==> config.mk <==
export PLATFORM = asap7
export DESIGN_NAME = tone_arbiter_flat
export DESIGN_NICKNAME = d
export VERILOG_FILES = /design/src/rtl/music_pkg.sv /design/src/rtl/tone_arbiter_if.sv /design/src/rtl/tone_arbiter_prio_onehot.sv /design/src/rtl/tone_arbiter.sv /design/src/flat_wrapper.sv
export SDC_FILE = /design/constraint.sdc
export NUM_CORES = 1
export LEC_CHECK = 0
export BUFFER_PORTS_ARGS = -buffer_cell BUFx2_ASAP7_75t_R
export CORE_ASPECT_RATIO = 0.75
export CORE_MARGIN = 2.5
export CORE_UTILIZATION = 59
export CORNER = TC
export DETAILED_ROUTE_END_ITERATION = 10
export GPL_ROUTABILITY_DRIVEN = 0
export MAX_ROUTING_LAYER = M5
export PLACE_DENSITY = 0.94
export SYNTH_ARGS = -nofsm -noshare
export SYNTH_HDL_FRONTEND = slang
export SYNTH_SLANG_ARGS = --single-unit
==> constraint.sdc <==
# times in ps, capacitances in fF
create_clock -name clk12MHz -period 760 [get_ports clk12MHz]
set_input_delay 38 -clock clk12MHz [delete_from_list [all_inputs] [get_ports clk12MHz]]
set_output_delay 38 -clock clk12MHz [all_outputs]
set_load 3 [all_outputs]
==> src/rtl/music_pkg.sv <==
// Shared constants for the tone generator path: note word width, arbiter state
// encodings and the rest (silent) note.
package music_pkg;

   localparam int NOTE_W = 15;

   typedef logic [1:0] state_t;

   localparam state_t IDLE = 2'd0;
   localparam state_t PLAY = 2'd1;
   localparam state_t GAP  = 2'd2;

   localparam logic [NOTE_W-1:0] REST_NOTE = '0;

endpackage

==> src/rtl/tone_arbiter_if.sv <==
// Bundle between the note sources and the arbiter. The sources form the master
// side; the arbiter is the slave and returns grant, note and busy.
interface tone_arbiter_if #(
   parameter int N_REQ  = 3,
   parameter int NOTE_W = 15
) ();

   logic [N_REQ-1:0]        req;
   logic [N_REQ*NOTE_W-1:0] req_note;
   logic [N_REQ-1:0]        grant;
   logic [NOTE_W-1:0]       notetime;
   logic                    busy;

   modport master (
      output req,
      output req_note,
      input  grant,
      input  notetime,
      input  busy
   );

   modport slave (
      input  req,
      input  req_note,
      output grant,
      output notetime,
      output busy
   );

endinterface

==> src/rtl/tone_arbiter_prio_onehot.sv <==
// Fixed-priority encoder: the lowest set index of req wins. Returns the winner
// as a one-hot vector plus a flag that any request is present.
module prio_onehot #(
   parameter int N = 3
) (
   input  logic [N-1:0] req,
   output logic [N-1:0] onehot,
   output logic         valid
);

   always_comb begin
      onehot = '0;
      valid  = 1'b0;
      for (int i = 0; i < N; i++) begin
         if (req[i] && !valid) begin
            onehot[i] = 1'b1;
            valid     = 1'b1;
         end
      end
   end

endmodule

==> src/rtl/tone_arbiter.sv <==
// Shares the single Music tone generator among several note sources with
// fixed priority, a minimum-hold window and a forced silence gap on hand-over.
//
//  state | meaning
//  IDLE  | no owner, generator silent, busy low
//  PLAY  | one owner drives the generator; hold counts up to MIN_HOLD
//  GAP   | forced silence after an owner change; gap counts to GAP_CYCLES-1
module tone_arbiter #(
   parameter int N_REQ      = 3,
   parameter int NOTE_W     = 15,
   parameter int MIN_HOLD   = 120000,
   parameter int GAP_CYCLES = 12000
) (
   input logic           clk12MHz,
   input logic           reset,
   tone_arbiter_if.slave bus
);

   import music_pkg::*;

   localparam int HOLD_W = $clog2(MIN_HOLD + 1);
   localparam int GAP_W  = $clog2(GAP_CYCLES + 1);

   localparam logic [HOLD_W-1:0] HOLD_MAX = HOLD_W'(MIN_HOLD);
   localparam logic [GAP_W-1:0]  GAP_LAST = GAP_W'(GAP_CYCLES - 1);
   localparam logic [NOTE_W-1:0] SILENT   = NOTE_W'(REST_NOTE);

   state_t              state_q, state_d;
   logic [N_REQ-1:0]    grant_q, grant_d;
   logic [NOTE_W-1:0]   notetime_q, notetime_d;
   logic                busy_q, busy_d;
   logic [HOLD_W-1:0]   hold_q, hold_d;
   logic [GAP_W-1:0]    gap_q, gap_d;

   logic [N_REQ-1:0]    win_oh;
   logic                win_vld;
   logic [NOTE_W-1:0]   win_note;
   logic [NOTE_W-1:0]   own_note;
   logic                owner_req;
   logic                higher_req;
   logic                hold_done;

   prio_onehot #(.N(N_REQ)) u_prio (
      .req    (bus.req),
      .onehot (win_oh),
      .valid  (win_vld)
   );

   // One-hot selects make the note muxes a plain AND-OR over the packed bus.
   always_comb begin
      win_note = SILENT;
      own_note = SILENT;
      for (int i = 0; i < N_REQ; i++) begin
         if (win_oh[i])  win_note = win_note | bus.req_note[i*NOTE_W +: NOTE_W];
         if (grant_q[i]) own_note = own_note | bus.req_note[i*NOTE_W +: NOTE_W];
      end
   end

   // grant_q - 1 masks exactly the indices above the owner in priority.
   assign owner_req  = |(bus.req & grant_q);
   assign higher_req = |(bus.req & (grant_q - N_REQ'(1)));
   assign hold_done  = (hold_q == HOLD_MAX);

   always_ff @(posedge clk12MHz) begin
      if (reset) begin
         state_q    <= IDLE;
         grant_q    <= '0;
         notetime_q <= SILENT;
         busy_q     <= 1'b0;
         hold_q     <= '0;
         gap_q      <= '0;
      end else begin
         state_q    <= state_d;
         grant_q    <= grant_d;
         notetime_q <= notetime_d;
         busy_q     <= busy_d;
         hold_q     <= hold_d;
         gap_q      <= gap_d;
      end
   end

   always_comb begin
      state_d = state_q;
      case (state_q)
         IDLE: begin
            if (win_vld) state_d = PLAY;
         end
         PLAY: begin
            if (!owner_req || (higher_req && hold_done)) state_d = GAP;
         end
         GAP: begin
            if (gap_q == GAP_LAST) state_d = win_vld ? PLAY : IDLE;
         end
         default: state_d = IDLE;
      endcase
   end

   always_comb begin
      grant_d    = grant_q;
      notetime_d = notetime_q;
      busy_d     = busy_q;
      hold_d     = hold_q;
      gap_d      = gap_q;
      if (state_q == PLAY) begin
         if (state_d == GAP) begin
            grant_d    = '0;
            notetime_d = SILENT;
            busy_d     = 1'b1;
            gap_d      = '0;
         end else begin
            notetime_d = own_note;
            hold_d     = hold_done ? hold_q : hold_q + HOLD_W'(1);
         end
      end else begin
         // IDLE and the last GAP cycle arbitrate identically.
         if (state_d == PLAY) begin
            grant_d    = win_oh;
            notetime_d = win_note;
            busy_d     = 1'b1;
            hold_d     = '0;
         end else if (state_d == GAP) begin
            grant_d    = '0;
            notetime_d = SILENT;
            busy_d     = 1'b1;
            gap_d      = gap_q + GAP_W'(1);
         end else begin
            grant_d    = '0;
            notetime_d = SILENT;
            busy_d     = 1'b0;
         end
      end
   end

   assign bus.grant    = grant_q;
   assign bus.notetime = notetime_q;
   assign bus.busy     = busy_q;

endmodule

==> src/flat_wrapper.sv <==
// flat-port wrapper written by rule: the top's interface ports become plain ports
module tone_arbiter_flat import music_pkg::*;
#(
   parameter int N_REQ      = 3,
   parameter int NOTE_W     = 15,
   parameter int MIN_HOLD   = 120000,
   parameter int GAP_CYCLES = 12000
)
  (clk12MHz, reset, bus_req, bus_req_note, bus_grant, bus_notetime, bus_busy);
  tone_arbiter_if #(.N_REQ(N_REQ), .NOTE_W(NOTE_W)) bus_i ();
  input logic clk12MHz;
  input logic reset;
  input wire logic [$bits(bus_i.req)-1:0] bus_req;
  input wire logic [$bits(bus_i.req_note)-1:0] bus_req_note;
  output wire logic [$bits(bus_i.grant)-1:0] bus_grant;
  output wire logic [$bits(bus_i.notetime)-1:0] bus_notetime;
  output wire logic [$bits(bus_i.busy)-1:0] bus_busy;
  assign bus_i.req = bus_req;
  assign bus_i.req_note = bus_req_note;
  assign bus_grant = bus_i.grant;
  assign bus_notetime = bus_i.notetime;
  assign bus_busy = bus_i.busy;
  tone_arbiter #(.N_REQ(N_REQ), .NOTE_W(NOTE_W), .MIN_HOLD(MIN_HOLD), .GAP_CYCLES(GAP_CYCLES)) u_core (.clk12MHz(clk12MHz), .reset(reset), .bus(bus_i));
endmodule
Word-level counts from Yosys, hierarchy flattened
Index checks and enable logic that the tools add are counted.
{"block": "word_totals", "reg_bits": 52, "latchBits": 0, "mem_bits_rw": 0, "rom_bits": 0, "in_bits": 50, "output_inout_bits": 19, "word_cells": 72, "mem_count": 0}
{"block": "op_classes", "n_addsub": 3, "mul": 0, "n_div": 0, "magnitude_cmp": 0, "eq_ne": 10, "n_shift": 0, "muxes": 34, "bitwise_logic": 6, "n_reduce_logical": 13}
{"operator": "2-to-1 mux 15 bit", "count": 9}
{"operator": "2-to-1 mux 17 bit", "count": 4}
{"operator": "OR 15 bit", "count": 4}
{"operator": "2-to-1 mux 14 bit", "count": 4}
{"operator": "adder 17 x 1 -> 17 bit, second input constant", "count": 1}
{"operator": "== test 17 bit, second input constant", "count": 1}
{"operator": "adder 14 x 1 -> 14 bit, second input constant", "count": 1}
{"operator": "== test 14 bit, second input constant", "count": 1}
{"operator": "2-to-1 mux 1 bit", "count": 10}
{"operator": "2-to-1 mux 3 bit", "count": 3}
{"operator": "bitwise AND 3 bit", "count": 2}
{"operator": "2-to-1 mux 2 bit", "count": 3}
{"operator": "!= test 2 bit, second input constant", "count": 3}
{"operator": "one-hot mux 2 bit (3 select lines)", "count": 1}
{"operator": "OR reduction 3 bit", "count": 2}
{"operator": "== test 2 x 1 -> 1 bit, second input constant", "count": 2}
{"operator": "== test 2 bit, second input constant", "count": 2}
{"operator": "logical AND 1 bit", "count": 3}
{"operator": "logical NOT 1 bit", "count": 3}
{"operator": "AND reduction 3 bit", "count": 1}
{"operator": "subtractor 3 x 1 -> 3 bit, second input constant", "count": 1}
{"operator": "logical NOT 2 bit", "count": 1}
{"operator": "!= test 2 x 1 -> 1 bit, second input constant", "count": 1}
{"operator": "AND reduction 2 bit", "count": 1}
{"operator": "2 further kinds", "count": 2}

Longest topological paths before layout
Gate-level depths: netlist (run 1).
{"block": "logic_depth", "word_depth": 14, "depth_mapped": 9, "ltp_nobuf": 7}

Hierarchy
From an unflattened synthesis (run 1), not the netlist that was laid out.
{"block": "unflattened", "cells_unflattened": 318, "hier_area_um2": 39.862}
{"module": "tone_arbiter", "instances": 1, "cells_per_inst": 312, "area_per_inst_um2": 39.410, "seq_area_each_um2": 15.163}
{"module": "prio_onehot", "instances": 1, "cells_per_inst": 6, "area_per_inst_um2": 0.452, "seq_area_each_um2": 0.000}

Worst setup path before layout (run 1)
OpenSTA, ideal clock, no wires.
{"block": "synth_path", "path_kind": "reg-to-reg", "startpoint": "reg u_core.hold_q[0]", "endpoint": "reg u_core.hold_q[16]", "setup_ps": 20.1, "t_arrival_ps": 353.5, "required_ps": 739.9, "setup_slack_ps": 386.4, "stages_incl_launch_ff": 9, "n_path_buf": 1, "period_less_slack_ps": 373.6, "cell_sequence": "DFFHQNx1 > OR3x1 > BUFx6f > OR4x1 > OR3x1 > OR5x1 > OR3x1 > OAI21x1 > OA211x2"}
{"block": "synth_between", "elab_chain_len": 8, "elab_cells_between_ends": 15, "classes_between": "add/sub: 1; eq/ne: 5; mux: 5; reduce/logical: 4"}
{"item": "start, declared", "line_no": "tone_arbiter.sv:32", "text": "logic [HOLD_W-1:0] hold_q, hold_d;"}
{"item": "start signal, assigned", "line_no": "tone_arbiter.sv:77", "text": "hold_q <= hold_d;"}
{"item": "== test 17 bit", "line_no": "tone_arbiter.sv:62", "text": "assign hold_done = (hold_q == HOLD_MAX);"}
{"item": "logical AND 1 bit", "line_no": "tone_arbiter.sv:89", "text": "if (!owner_req || (higher_req && hold_done)) state_d = GAP;"}
{"item": "logical OR 1 bit", "line_no": "tone_arbiter.sv:89"}
{"item": "2-to-1 mux 2 bit", "line_no": "tone_arbiter.sv:89"}
{"item": "one-hot mux 2 bit (3 select lines)", "line_no": "tone_arbiter.sv:84", "text": "case (state_q)"}
{"item": "== test 2 bit / == test 2 x 1 -> 1 bit (equally long branches)", "line_no": "tone_arbiter.sv:105, tone_arbiter.sv:116"}
{"item": "!= test 2 bit (no source line) / nonzero test 2 bit (equally long branches)"}
{"item": "AND reduction 3 bit (no source line)"}
Parallel ways exist; a longest one is shown, timed or not. The select of a mux whose other input is x is not followed.
A chain may end at the register's enable or synchronous reset.

Final worst setup path (run 1)
{"block": "layout_path", "startpoint": "reg u_core.gap_q[6]", "endpoint": "reg u_core.notetime_q[12], in the netlist u_core.bus.notetime[12]"}
{"block": "layout_between", "elab_chain_len": 6, "elab_cells_between_ends": 8, "classes_between": "eq/ne: 3; mux: 5"}
{"item": "start, declared", "line_no": "tone_arbiter.sv:33", "text": "logic [GAP_W-1:0] gap_q, gap_d;"}
{"item": "start signal, assigned", "line_no": "tone_arbiter.sv:78", "text": "gap_q <= gap_d;"}
{"item": "== test 14 bit *", "line_no": "tone_arbiter.sv:92", "text": "if (gap_q == GAP_LAST) state_d = win_vld ? PLAY : IDLE;"}
{"item": "2-to-1 mux 2 bit *", "line_no": "tone_arbiter.sv:92"}
{"item": "one-hot mux 2 bit (3 select lines) *", "line_no": "tone_arbiter.sv:84"}
{"item": "== test 2 x 1 -> 1 bit / == test 2 bit (equally long branches)", "line_no": "tone_arbiter.sv:116, tone_arbiter.sv:105"}
{"item": "2-to-1 mux 15 bit (on tied branches)", "line_no": "tone_arbiter.sv:116, tone_arbiter.sv:105"}
{"item": "2-to-1 mux 15 bit *", "line_no": "tone_arbiter.sv:104", "text": "if (state_q == PLAY) begin"}
{"item": "end signal, assigned", "line_no": "tone_arbiter.sv:75", "text": "notetime_q <= notetime_d;"}
{"item": "end, declared", "line_no": "tone_arbiter.sv:30", "text": "logic [NOTE_W-1:0] notetime_q, notetime_d;"}
Every way passes the cells marked *; elsewhere a longest branch is shown, timed or not.

==> out/qor.yml, run 1 <==
worst_path_arrival_time_ps: 462
critical_path_source_type: "register"
mappedNetlistArea_um2: 38.8
totalNegativeSetupSlack_ps: 0
drt_drc_violations_left: 0
finalNetCount: 450
ys.warnings.count: 1
vias_in_the_first_global_route: 3077
ordered_list_of_cells_on_the_worst_path: "OR3x1 -> OR5x1 -> OAI21x1 -> NAND2x1 -> OA33x2 -> NOR2x1 -> AO221x1 -> BUFx2"
mean_cell_area_of_the_mapped_netlist_um2: 0.125
grt_max_degree: 27
num_vias: 3342
post-cts-setup-buffers: 0
crit_path_max_incr_delay_ps: 78
power.density_cell_area_mw_per_mm2: 4020
die_height_um: 12.0
finalMaxSlewViolations: 0
ys_ff_latch: 52
timing.hold.worst.class: "primary input to register"
avgViaCountPerCell: 7.41
drive_above_1_share: 0.374
slew-limit-headroom: 0.420
placedCellCount: 413
setup.worst_path.end_class: "register"
initial_utilization: 0.619
dpl.hpwl_um: 693
io_pins: 69
cap_violations: 0
area.growth.synth_to_final_pct: 22.7
static_leak_uw: 0.0422
hold_viol: 0
max_clock_skew_ps: 7.99
final_antenna_net_count: 0
global_route_wire_length_before_repair_mm: 1.54
crit_path_top_delay_cell: "DFFHQNx1_ASAP7_75t_R"
clock_path_buffers: 2
root_buffer: "BUFx2_ASAP7_75t_R"
worstMarginPinSlew_ps: 186
synthCells: 310
critical_path_class: "register to register"
final.min_clock_period_ps: 412
num_antenna_cells: 0
worst_ep_required_time_ps: 810
wl_per_cell_um: 2.26
fp-row-count: 25
tritoncts.num_buffers: 5
gr-total-overflow: 0
floorplan.die_area_um2: 173
rsz0062_at_grt: "no"
clock_tree_from_tritoncts: "done"
cts-htree-levels: 2
run_status: "completed"
drt_wl_total_mm: 1.02
layout.cells.most_common_list: "BUFx2_ASAP7_75t_R (103), DFFHQNx1_ASAP7_75t_R (52), INVx1_ASAP7_75t_R (44)"
synth.lib_cells_used.distinct: 28
synth_nets: 360
post_layout_nonfiller_instances: 451
maxClockFrequency_ghz: 2.43
finalSetupViolations: 0
place.port_buffers: 68
final_min_period_over_clock_period: 0.542
drt_first_iter_violations: 142
grt_util_all_layers: 0.0893
cp_max_fo: 16
clock_sinks: 52
design.core.area_um2: 62.7
cts.clk_slew.worst_paths_ps: 51
yosysSeqAreaShare: 0.391
clk-insertion-delay-late_ps: 62
power.ir.vdd_worst_mv: 1.47
fp.dieW_um: 14.4
first_pass_iteration_count_of_the_detailed_router: 4
layout_commonest_cell: "BUFx2_ASAP7_75t_R"
## repair_timing
action                                 CTS  global route
gates resized for setup                  0             0
hold buffers                            30             0
endpoints found under the hold margin   15             0
## cell type report
cell class	instances	area (um^2)
multi-input combinational	199	20.6
fill	262	15.1
sequential	52	15.2
clock buffer	8	1.36
inverter	44	1.92
timing repair buffer	98	7.14
tap	50	1.46
## metal layers
metal | vias to the layer above | routed length [um] | GRT usage
M1 | 1285 | - | -
M2 | 1725 | 332 | 0.129
M3 | 298 | 442 | 0.126
M4 | 34 | 207 | 0.0621
M5 | 0 | 36 | 0.0219
M6 | 0 | 0 | -
M7 | - | 0 | -
## final timing paths
check	from	slack, ps	to	cells past startpoint
hold reg to reg	u_core.hold_q[13]	60	u_core.hold_q[13]	1
hold / removal	bus_req_note[32]	11	u_core.bus.notetime[2]	3
setup / recovery	u_core.gap_q[6]	348	u_core.bus.notetime[12]	8
setup reg to reg	u_core.gap_q[6]	348	u_core.bus.notetime[12]	8
## worst max-delay path: cells and delay by family, from the launching register on
family,cells,cell delay (ps)
AOI/OAI and AO/OA,3,119
DFF,1,78
and+or+nand+nor,4,182
buffers and inverters,1,20
## synth_stat cells, drive strengths merged
library cell / count / area share
AOI211: 2 / 0.0090
AND3: 19 / 0.043
OA33: 2 / 0.0075
OA222: 1 / 0.0045
NOR3: 1 / 0.0041
INV: 44 / 0.050
OAI22: 1 / 0.0038
OR3: 23 / 0.052
OA21: 7 / 0.018
XOR2: 2 / 0.0083
OR2: 8 / 0.018
DFFHQN: 52 / 0.39
AND4: 2 / 0.0053
NOR2: 15 / 0.034
OA211: 11 / 0.033
AO21: 24 / 0.054
AND5: 2 / 0.0060
OR5: 2 / 0.0060
AND2: 12 / 0.027
XNOR2: 1 / 0.0041
AOI21: 9 / 0.027
BUF: 15 / 0.030
OR4: 9 / 0.024
AO221: 16 / 0.060
OAI21: 12 / 0.036
AO32: 6 / 0.018
NAND2: 12 / 0.027
## cells by family (layout without fill, tap and decap cells)
kind of cell	after synthesis	after routing	synth area share
flops	52	52	0.391
compound gates	91	91	0.272
simple gates	105	105	0.246
xor+xnor	3	3	0.0124
buf+inv	59	150	0.0796
## flip-flops by register name, summed over array words and instances (netlist names)
signal,flops
u_core.gap_q,14
u_core.state_q,2
u_core.hold_q,17
u_core.bus.notetime,15
u_core.bus.grant,3
u_core.bus.busy,1
## per-stage QoR
stage | area (um^2) | hold slack, ps | setup slack (ps) | power [uW] | utilization
2_1_floorplan | 38.8 | 49.8 | 386 | 120 | -
3_3_place_gp | 44.1 | 60.4 | 374 | 128 | 0.703
3_5_place_dp | 44.1 | 61.6 | 370 | 129 | 0.703
4_1_cts | 47.6 | 10.6 | 363 | 190 | 0.759
5_1_grt | 47.6 | 6.73 | 344 | 196 | 0.759
6_report | 47.6 | 11.2 | 348 | 192 | 0.759
## power breakdown
part,leakage [uW],total [uW],internal [uW],switching [uW]
logic,0.0288,42.1,18.6,23.5
clock network,0.00191,62.1,35.1,27.1
registers,0.0115,87.3,85.3,1.99
Note: power is estimated with default switching activity, not from simulation.
==> run 2: changes to the inputs <==
--- a/config.mk
+++ b/config.mk
@@ -5,15 +5,16 @@
 export SDC_FILE = /design/constraint.sdc
 export NUM_CORES = 1
 export LEC_CHECK = 0
+export ABC_AREA = 1
 export BUFFER_PORTS_ARGS = -buffer_cell BUFx2_ASAP7_75t_R
 export CORE_ASPECT_RATIO = 0.75
 export CORE_MARGIN = 2.5
-export CORE_UTILIZATION = 59
+export CORE_UTILIZATION = 57
 export CORNER = TC
 export DETAILED_ROUTE_END_ITERATION = 10
 export GPL_ROUTABILITY_DRIVEN = 0
 export MAX_ROUTING_LAYER = M5
-export PLACE_DENSITY = 0.94
+export PLACE_DENSITY = 0.89
 export SYNTH_ARGS = -nofsm -noshare
 export SYNTH_HDL_FRONTEND = slang
 export SYNTH_SLANG_ARGS = --single-unit
==> constraint.sdc (replaced) <==
# times in ps, capacitances in fF
create_clock -name clk12MHz -period 390 [get_ports clk12MHz]
set_input_delay 19.5 -clock clk12MHz [delete_from_list [all_inputs] [get_ports clk12MHz]]
set_output_delay 19.5 -clock clk12MHz [all_outputs]
set_load 3 [all_outputs]
==> out/qor.yml, run 2 <==
total_buffers_and_inverters_traversed_by_the_critical_path: 3  # +2
synth.most_common_cell: "AND2x2_ASAP7_75t_R"
drt_drc_violations_left: 0  # unchanged
final.min_clock_period_ps: 345  # -66.6 ps
critical_path_source_type: "register"
num_antenna_cells: 0  # unchanged
worstMarginPinSlew_ps: 170  # -16.1 ps
die_height_um: 13.3  # +10%
p_sw_frac: 0.312  # +0.0373
gr-total-overflow: 0  # unchanged
static_leak_uw: 0.0516  # +22%
synth.lib_cells_used.distinct: 33  # +18%
maxClockFrequency_ghz: 2.90  # +19%
hold_viol: 0  # unchanged
power.internal_uw: 256  # +84%
final_min_period_over_clock_period: 0.885  # +0.343
mean_cell_area_of_the_mapped_netlist_um2: 0.119  # -5.1%
cts-htree-levels: 2  # unchanged
worst_r2r_path_depth: 11  # +3
detailedPlace.worstSlack_ps: 52.1  # -318 ps
clk-insertion-delay-late_ps: 60  # -3 ps
first_pass_iteration_count_of_the_detailed_router: 4  # unchanged
crit_path_max_incr_delay_ps: 71  # -7 ps
crit_path_top_delay_cell: "DFFHQNx1_ASAP7_75t_R"
grt_max_degree: 25  # -7.4%
final_core_util: 0.681  # -0.0785
async_reset_ff_frac: 0  # unchanged
num_vias: 3966  # +19%
p_comb_frac: 0.274  # +0.054
netlist_top_cells_area: "DFFHQNx1_ASAP7_75t_R (29%), AND2x2_ASAP7_75t_R (10%), NAND2x1_ASAP7_75t_R (8.5%)"
post-cts-setup-buffers: 0  # unchanged
drt_wl_total_mm: 1.10  # +7.6%
timing.hold.worst.class: "primary input to register"
totalNegativeSetupSlack_ps: 0  # unchanged
ordered_list_of_cells_on_the_worst_path: "NOR2x2 -> AND2x4 -> INVx2 -> NOR2x1 -> AOI21x1 -> INVx2 -> NAND2x2 -> OAI21x1 -> BUFx3 -> OR2x4 -> AOI21x1"
finalMaxSlewViolations: 0  # unchanged
clock_sinks: 52  # unchanged
place.port_buffers: 68  # unchanged
root_buffer: "BUFx4_ASAP7_75t_R"
clock_tree_from_tritoncts: "done"
synth_nets: 489  # +36%
max_clock_skew_ps: 3.99  # -4.00 ps
cts-hold-fix-buffers: 0  # -100%
clock_path_buffers: 2  # unchanged
yosysSeqAreaShare: 0.291  # -0.100
setup.worst_path.end_class: "register"
fp-row-count: 29  # +16%
cts_resized: 0  # unchanged
wl_per_cell_um: 1.97  # -13%
run_status: "completed"
ys_ff_latch: 52  # unchanged
avgViaCountPerCell: 7.12  # -3.9%
layout.cells.most_common_list: "BUFx2_ASAP7_75t_R (68), AND2x2_ASAP7_75t_R (60), DFFHQNx1_ASAP7_75t_R (52)"
dpl.hpwl_um: 866  # +25%
setup_slack_ps: 44.8  # -303 ps
power.density_cell_area_mw_per_mm2: 6360  # +58%
mappedNetlistArea_um2: 52.2  # +34%
finalNetCount: 548  # +22%
p_sw_uw: 116  # +120%
slew-limit-headroom: 0.470  # +0.0502
min_path_cells: 3  # unchanged
layout_commonest_cell: "BUFx2_ASAP7_75t_R"
worst_path_arrival_time_ps: 389  # -73 ps
synth_ff_type: "DFFHQNx1_ASAP7_75t_R"
power.ir.vdd_worst_mv: 3.59  # +150%
worst_ep_required_time_ps: 434  # -376 ps
cp_max_fo: 12  # -4
drive_above_1_share: 0.361  # -0.0133
synthCells: 439  # +42%
fp.dieW_um: 16.0  # +12%
finalSetupViolations: 0  # unchanged
vias_in_the_first_global_route: 3646  # +18%
design.core.area_um2: 85.8  # +37%
drt_first_iter_violations: 98  # -31%
seqPwrFrac: 0.459  # +0.003
cap_violations: 0  # unchanged
final_antenna_net_count: 0  # unchanged
io_pins: 69  # unchanged
cts.clk_slew.worst_paths_ps: 29  # -22 ps
critical-path-top-delay-family: "simple AND/OR/NAND/NOR gates"
clock_power_share: 0.267  # -0.057
registers.top_by_ff_count: "u_core.hold_q"
synth_top_cells_by_count: "AND2x2_ASAP7_75t_R (60), DFFHQNx1_ASAP7_75t_R (52), NAND2x1_ASAP7_75t_R (51), INVx1_ASAP7_75t_R (47), NOR2x1_ASAP7_75t_R (33)"
number_of_fill_cells_in_the_layout: 415  # +58%
synth_area_leader_cell: "DFFHQNx1_ASAP7_75t_R"
global_route_wire_length_before_repair_mm: 1.75  # +13%
grt_util_all_layers: 0.0790  # -0.0103
largest_reg_flops: 17  # unchanged
post-synth-top-area-fraction: 0.291  # -0.100
rsz0062_at_grt: "no"
initial_utilization: 0.608  # -0.0111
ys.warnings.count: 1  # unchanged
critical_path_class: "register to register"
critical_path_cell_count: 11  # +3
floorplan.die_area_um2: 213  # +23%
area.growth.synth_to_final_pct: 12.0
tritoncts.num_buffers: 5  # unchanged
-- run 2: cell types whose count changed after synthesis, sizes merged, moves of 12 or more --
| cell | change |
|---|---|
| NOR2 | +20 |
| AND2 | +50 |
| INV | +12 |
| AOI21 | +15 |
| OR3 | -22 |
| NAND2 | +44 |
| AO221 | +14 |
-- run 2: per-layer routing --
layer | wire (um) | global-route usage | up-vias
M2 | 377 | 0.133 | 2019
M3 | 493 | 0.114 | 293
M7 | 0 | - | -
M5 | 102 | 0.0316 | 0
M4 | 122 | 0.0184 | 70
M1 | - | - | 1584
M6 | 0 | - | 0
-- run 2: area by class of cell --
cell class	instances	area, um^2	area share
multi-input combinational	312	32.7	0.559
sequential	52	15.2	0.259
timing repair buffer	71	5.28	0.0903
inverter	56	2.61	0.0447
tap	58	1.69	0.0289
clock buffer	7	0.919	0.0157
clock inverter	1	0.102	0.00175
-- run 2: worst paths after layout --
check	from	slack, ps	endpoint
setup / recovery	u_core.gap_q[0]	45	u_core.hold_q[16]
hold / removal	bus_req[0]	11	u_core.bus.grant[0]
setup reg to reg	u_core.gap_q[0]	45	u_core.hold_q[16]
hold reg to reg	u_core.gap_q[10]	64	u_core.gap_q[10]
-- run 2: worst reg2reg max path, stage delays in order (launching register included) --
cell                  delay (ps)
DFFHQNx1_ASAP7_75t_R          71
NOR2x2_ASAP7_75t_R            27
AND2x4_ASAP7_75t_R            28
INVx2_ASAP7_75t_R              8
NOR2x1_ASAP7_75t_R            10
AOI21x1_ASAP7_75t_R           26
INVx2_ASAP7_75t_R             16
NAND2x2_ASAP7_75t_R           16
OAI21x1_ASAP7_75t_R           33
BUFx3_ASAP7_75t_R             45
OR2x4_ASAP7_75t_R             39
AOI21x1_ASAP7_75t_R           13
-- run 2: logic make-up (layout without fill, tap and decap cells) --
family                    count (synthesis)  in the layout  share of synthesized area
buffers and inverters                    75            135                     0.0833
AOI/OAI and AO/OA                       110            110                      0.252
DFF                                      52             52                      0.291
xor gates and xnor gates                  4              4                     0.0123
and+or+nand+nor                         198            198                      0.362
-- run 2: per-stage QoR --
stage / power [uW] / cells / hold slack, ps / area [um^2]
6_report: 372 / 557 / 10.9 / 58.4
5_1_grt: 384 / 557 / 13.3 / 58.4
4_1_cts: 373 / 557 / 9.61 / 58.4
3_5_place_dp: 280 / 549 / 64.0 / 57.4
3_3_place_gp: 279 / 549 / 63.5 / 57.4
2_1_floorplan: 262 / 439 / 51.5 / 52.2
-- run 2: power by group through the flow --
stage / combinational [uW] / clock, uW / sequential [uW]
after detailed placement: 102 / 0 / 178
after floorplan: 85.3 / 0 / 177
after CTS: 103 / 100 / 171
after global routing: 108 / 106 / 171
after global placement: 101 / 0 / 178
final: 102 / 99.2 / 171
